--- config.mk ---
export PLATFORM = asap7
export DESIGN_NAME = clkdiv_sched
export DESIGN_NICKNAME = d
export VERILOG_FILES = /design/src/rtl/clkdiv_sched.sv
export SDC_FILE = /design/constraint.sdc
export NUM_CORES = 1
export LEC_CHECK = 0
export BUFFER_PORTS_ARGS = -buffer_cell BUFx2_ASAP7_75t_R
export CAP_MARGIN = 20
export CORE_MARGIN = 1.5
export CORE_UTILIZATION = 60
export CORNER = BC
export CTS_BUF_LIST = BUFx8_ASAP7_75t_R
export DETAILED_ROUTE_END_ITERATION = 16
export PLACE_DENSITY = 0.83
export SLEW_MARGIN = 25
export SYNTH_ARGS = -nofsm -noshare
export SYNTH_HDL_FRONTEND = slang
export SYNTH_SLANG_ARGS = --single-unit
--- constraint.sdc ---
# times in ps, capacitances in fF
create_clock -name clk -period 410 [get_ports clk]
set_input_delay 0 -clock clk [delete_from_list [all_inputs] [get_ports clk]]
set_output_delay 0 -clock clk [all_outputs]
set_load 2 [all_outputs]
--- src/rtl/clkdiv_sched.sv ---
// Programmable clock divider with a boundary-synchronised ratio scheduler.
// Optional CLKDIV_SCHED_SWCNT_EN adds a saturating ratio-switch counter output.
module clkdiv_sched #(
    parameter int CNT_W   = 8,
    parameter int DEF_DIV = 4
) (
    input  logic             clk,
    input  logic             rst,
    input  logic             run,
    input  logic             cfg_valid,
    input  logic [CNT_W-1:0] cfg_div,
    output logic             cfg_ready,
    output logic             cfg_err,
    output logic             clk_out,
    output logic             tick,
    output logic             busy,
`ifdef CLKDIV_SCHED_SWCNT_EN
    output logic [7:0]       switch_cnt,
`endif
    output logic [CNT_W-1:0] cur_div
);

    // state   | meaning
    // STOPPED | output held low, cnt held at 0, waiting for run
    // RUN     | cnt cycles 0..cur_div-1, one output period per wrap
    typedef enum logic {STOPPED, RUN} state_t;

    localparam logic [CNT_W-1:0] DEF_DIV_V = CNT_W'(DEF_DIV);

    state_t           state, state_nxt;
    logic [CNT_W-1:0] cnt, cnt_nxt;
    logic [CNT_W-1:0] cur_div_nxt;
    logic             pend, pend_nxt;
    logic [CNT_W-1:0] pend_div, pend_div_nxt;
    logic             err_nxt, tick_nxt, clk_out_nxt;
    logic             xfer, legal, boundary;

    assign xfer     = cfg_valid && cfg_ready;
    assign legal    = (cfg_div >= CNT_W'(2));
    assign boundary = (cnt == cur_div - CNT_W'(1));

    always_comb begin
        state_nxt    = state;
        cnt_nxt      = cnt;
        cur_div_nxt  = cur_div;
        pend_nxt     = pend;
        pend_div_nxt = pend_div;
        err_nxt      = xfer && !legal;
        tick_nxt     = 1'b0;
        clk_out_nxt  = 1'b0;

        case (state)
            STOPPED: begin
                if (xfer && legal)
                    cur_div_nxt = cfg_div;
                if (run) begin
                    state_nxt = RUN;
                    cnt_nxt   = '0;
                end
            end
            RUN: begin
                if (boundary) begin
                    // A ratio arriving exactly on the boundary skips the pending slot.
                    if (pend) begin
                        cur_div_nxt = pend_div;
                        pend_nxt    = 1'b0;
                    end else if (xfer && legal) begin
                        cur_div_nxt = cfg_div;
                    end
                    cnt_nxt = '0;
                    if (!run)
                        state_nxt = STOPPED;
                end else begin
                    cnt_nxt = cnt + CNT_W'(1);
                    if (xfer && legal) begin
                        pend_nxt     = 1'b1;
                        pend_div_nxt = cfg_div;
                    end
                end
            end
            default: state_nxt = STOPPED;
        endcase

        // Outputs are registered, so derive them from the next-cycle counter and ratio.
        if (state_nxt == RUN) begin
            clk_out_nxt = (cnt_nxt < (cur_div_nxt >> 1));
            tick_nxt    = (cnt_nxt == '0);
        end
    end

    always_ff @(posedge clk) begin
        if (!rst) begin
            state     <= STOPPED;
            cnt       <= '0;
            cur_div   <= DEF_DIV_V;
            pend      <= 1'b0;
            pend_div  <= '0;
            cfg_ready <= 1'b1;
            cfg_err   <= 1'b0;
            clk_out   <= 1'b0;
            tick      <= 1'b0;
            busy      <= 1'b0;
        end else begin
            state     <= state_nxt;
            cnt       <= cnt_nxt;
            cur_div   <= cur_div_nxt;
            pend      <= pend_nxt;
            pend_div  <= pend_div_nxt;
            cfg_ready <= !pend_nxt;
            cfg_err   <= err_nxt;
            clk_out   <= clk_out_nxt;
            tick      <= tick_nxt;
            busy      <= (state_nxt == RUN);
        end
    end

`ifdef CLKDIV_SCHED_SWCNT_EN
    always_ff @(posedge clk) begin
        if (!rst)
            switch_cnt <= '0;
        else if ((cur_div_nxt != cur_div) && (switch_cnt != 8'hFF))
            switch_cnt <= switch_cnt + 8'd1;
    end
`endif

endmodule

==> flow_summary.ini <==
[layout]
final_util = 0.702
n_antenna_cell = 0
drive_gt1_frac = 0.428
area_delta_synth_final_pct = 13.0
nets = 301
final_cell_area_um2 = 35.7

[drt]
wl_per_cell_um = 1.80
vias = 2399
drt_iter0_markers = 69
via_per_inst = 7.01
route.detailed.drc = 0
m3WireLength_um = 329
dr_wl_m4_um = 58
firstDrtPassIters = 3
ant_nets = 0
postRouteWirelength_um = 615
wl_m2_um = 207

[worst_setup_path]
critPathMaxFanout = 16
worst-r2r-setup-slack_ps = 110
cp.required_ps = 441
criticalPathCategory = flop to flop
end_kind = flop
cp-start-kind = flop
cp.arrival_ps = 330

[synthesis]
synth_fa_ha_area_frac = 0.00416
synth_top_area_cell = DFFHQNx1
yosysSeqAreaShare = 0.277
yosys_warnings = 1
ys_ff_latch = 30
synth-compound-area-share = 0.266
syn_area_um2 = 31.6
synth_comb_area_leader = simple AND/OR/NAND/NOR gates
synth.avg_cell_area_um2 = 0.123
syn_inst = 257
synthSimpleGateAreaFrac = 0.307
synth_nets = 269
synth.distinct_cells = 37
synth_top_area_frac = 0.277
synth_xor_area_frac = 0.0572
synth.area.top_cells = DFFHQNx1 28%, OA211x2 7.0%, NAND2x1 6.4%

[placed_design]
portBuffers = 24
dp_hpwl_um = 456
place.gp.congestion = 0.525
dpl-instance-area_um2 = 33.2

[power]
power.leakage_uw = 0.0225
ir_drop_mv = 2.21
power.total_uw = 328
cellPowerDensity_mw_per_mm2 = 9210

[clock_tree]
postCtsSetupBuffers = 0
cts_tree = built
cts.htree.levels = 2
cts_buffers = 5
cts_buffer_depth = 2
cts.sinks = 30
insertion_delay_ps = 35
path_clk_slew_ps = 10
root_buffer = BUFx8

[timing]
hold_violations = 0
max_freq_mhz = 3340
whs_ps = 1.00
fin_skew_ps = 1.50
layout_worst_path_cycle_share = 0.731
worst_pin_slew_ps = 102
rsz0062_at_grt = false
fin_setup_tns_ps = 0
min_period_ps = 300
slew_violations = 0
setup_violations = 0
maxSlewHeadroom = 0.681

[die]
num_rows = 26
die_area_um2 = 105
die_x_um = 10.3
start_util = 0.622
die_y_um = 10.3
io_pins = 25
core_um2 = 50.8

[grt]
track_usage = 0.0769
grt_pass1_wl_mm = 1.02
grt_max_degree = 23
grt_pass1_vias = 2201
gr-total-overflow = 0

[worst_hold_path]
hp-class = primary input to flop

[run]
drv_cap = 0

[outcome]
status = completed
-- synthesized netlist by cell type --
cell type and number:
BUFx12f 1, OAI21x1 9, AND3x1 11, XOR2x2 6, NOR3x1 3, BUFx6f 2
XNOR2x1 3, MAJx2 1, AND4x2 1, BUFx2 12, AND5x1 1, XNOR2x2 2
DFFHQNx1 30, AO21x1 18, OA22x2 2, OR4x1 7, NAND2x2 1, OA33x2 1
AND2x2 12, AOI21x1 2, OA21x2 10, NOR2x1 16, AND4x1 5, AO22x2 1
NAND3x1 1, BUFx3 2, OR2x2 12, OA211x2 19, AOI211x1 2, OA31x2 5
OAI22x1 1, OR3x1 8, AND5x2 1, BUFx4f 1, NAND2x1 23, INVx1 24
AO221x1 1
-- path summary, 6_finish.rpt --
check         startpoint     endpoint  depth (start not counted)
max reg2reg   cur_div[1]      clk_out                          8
min reg2reg  pend_div[7]  pend_div[7]                          2
max           cur_div[1]      clk_out                          8
min           cfg_div[5]  pend_div[5]                          3
-- registers in the layout, summed over array words and instances (netlist names) --
name	cells
state	1
clk_out	1
pend	1
cfg_err	1
cnt	8
pend_div	8
cur_div	8
tick	1
cfg_ready	1
-- where the power goes --
group,internal [uW],total [uW],switching (uW)
Clock,67.2,108,40.6
Sequential,120,130,9.30
Combinational,46.8,91.1,44.3
-- through the flow --
stage | std cells | setup slack, ps
2_1_floorplan | 257 | 131
3_3_place_gp | 316 | 112
3_5_place_dp | 316 | 112
4_1_cts | 342 | 112
5_1_grt | 342 | 104
6_report | 342 | 110
-- timing repair --
action / 4_1_cts / 5_1_grt
resized for setup: 0 / 0
setup endpoints to repair: 0 / 0
hold endpoints to repair: 15 / 0
hold buffers: 18 / 0
-- metal layers --
metal,GRT usage,up-vias,part of all wire
M5,0.0242,0,0.033
M1,-,949,-
M3,0.163,145,0.53
M4,0.0269,21,0.094
M2,0.157,1284,0.34
M6,0,0,0
M7,0,-,0
-- critical path, cell delays in order (launching register included) --
cell	delay, ps
DFFHQNx1	59
AND5x2	39
OA211x2	29
OA211x2	43
OR4x1	31
OA211x2	32
AO22x2	22
AO221x1	21
OA21x2	17
-- cell usage in the layout, fill, tap and decap left out, types with 2 or more instances in the layout --
cell type   n
AO21x1     18
OA21x2     10
OR4x1       7
AND2x2     12
OA31x2      5
AND3x1     11
INVx1      25
NOR3x1      3
BUFx8       6
AND4x1      5
AOI21x1     2
OA211x2    19
XOR2x2      6
OR2x2      12
NOR2x1     16
BUFx2      42
XNOR2x2     2
OAI21x1     9
XNOR2x1     3
DFFHQNx1   30
OR3x1       8
OA22x2      2
NAND2x1    23
AOI211x1    2
-- kinds of logic after synthesis --
logic type | after synthesis
compound gates | 71
xor+xnor | 11
simple gates | 102
fa+ha+maj | 1
buf+inv | 42
flops | 30
-- area by class of cell --
type,instances,area (um2)
Timing Repair Buffer,43,3.15
Tap cell,52,1.52
Clock buffer,6,1.05
Multi-Input combinational cell,185,20.1
Inverter,24,1.05
Clock inverter,2,0.102
Sequential cell,30,8.75
Fill cell,267,15.1
(Power assumes the default switching activity.)
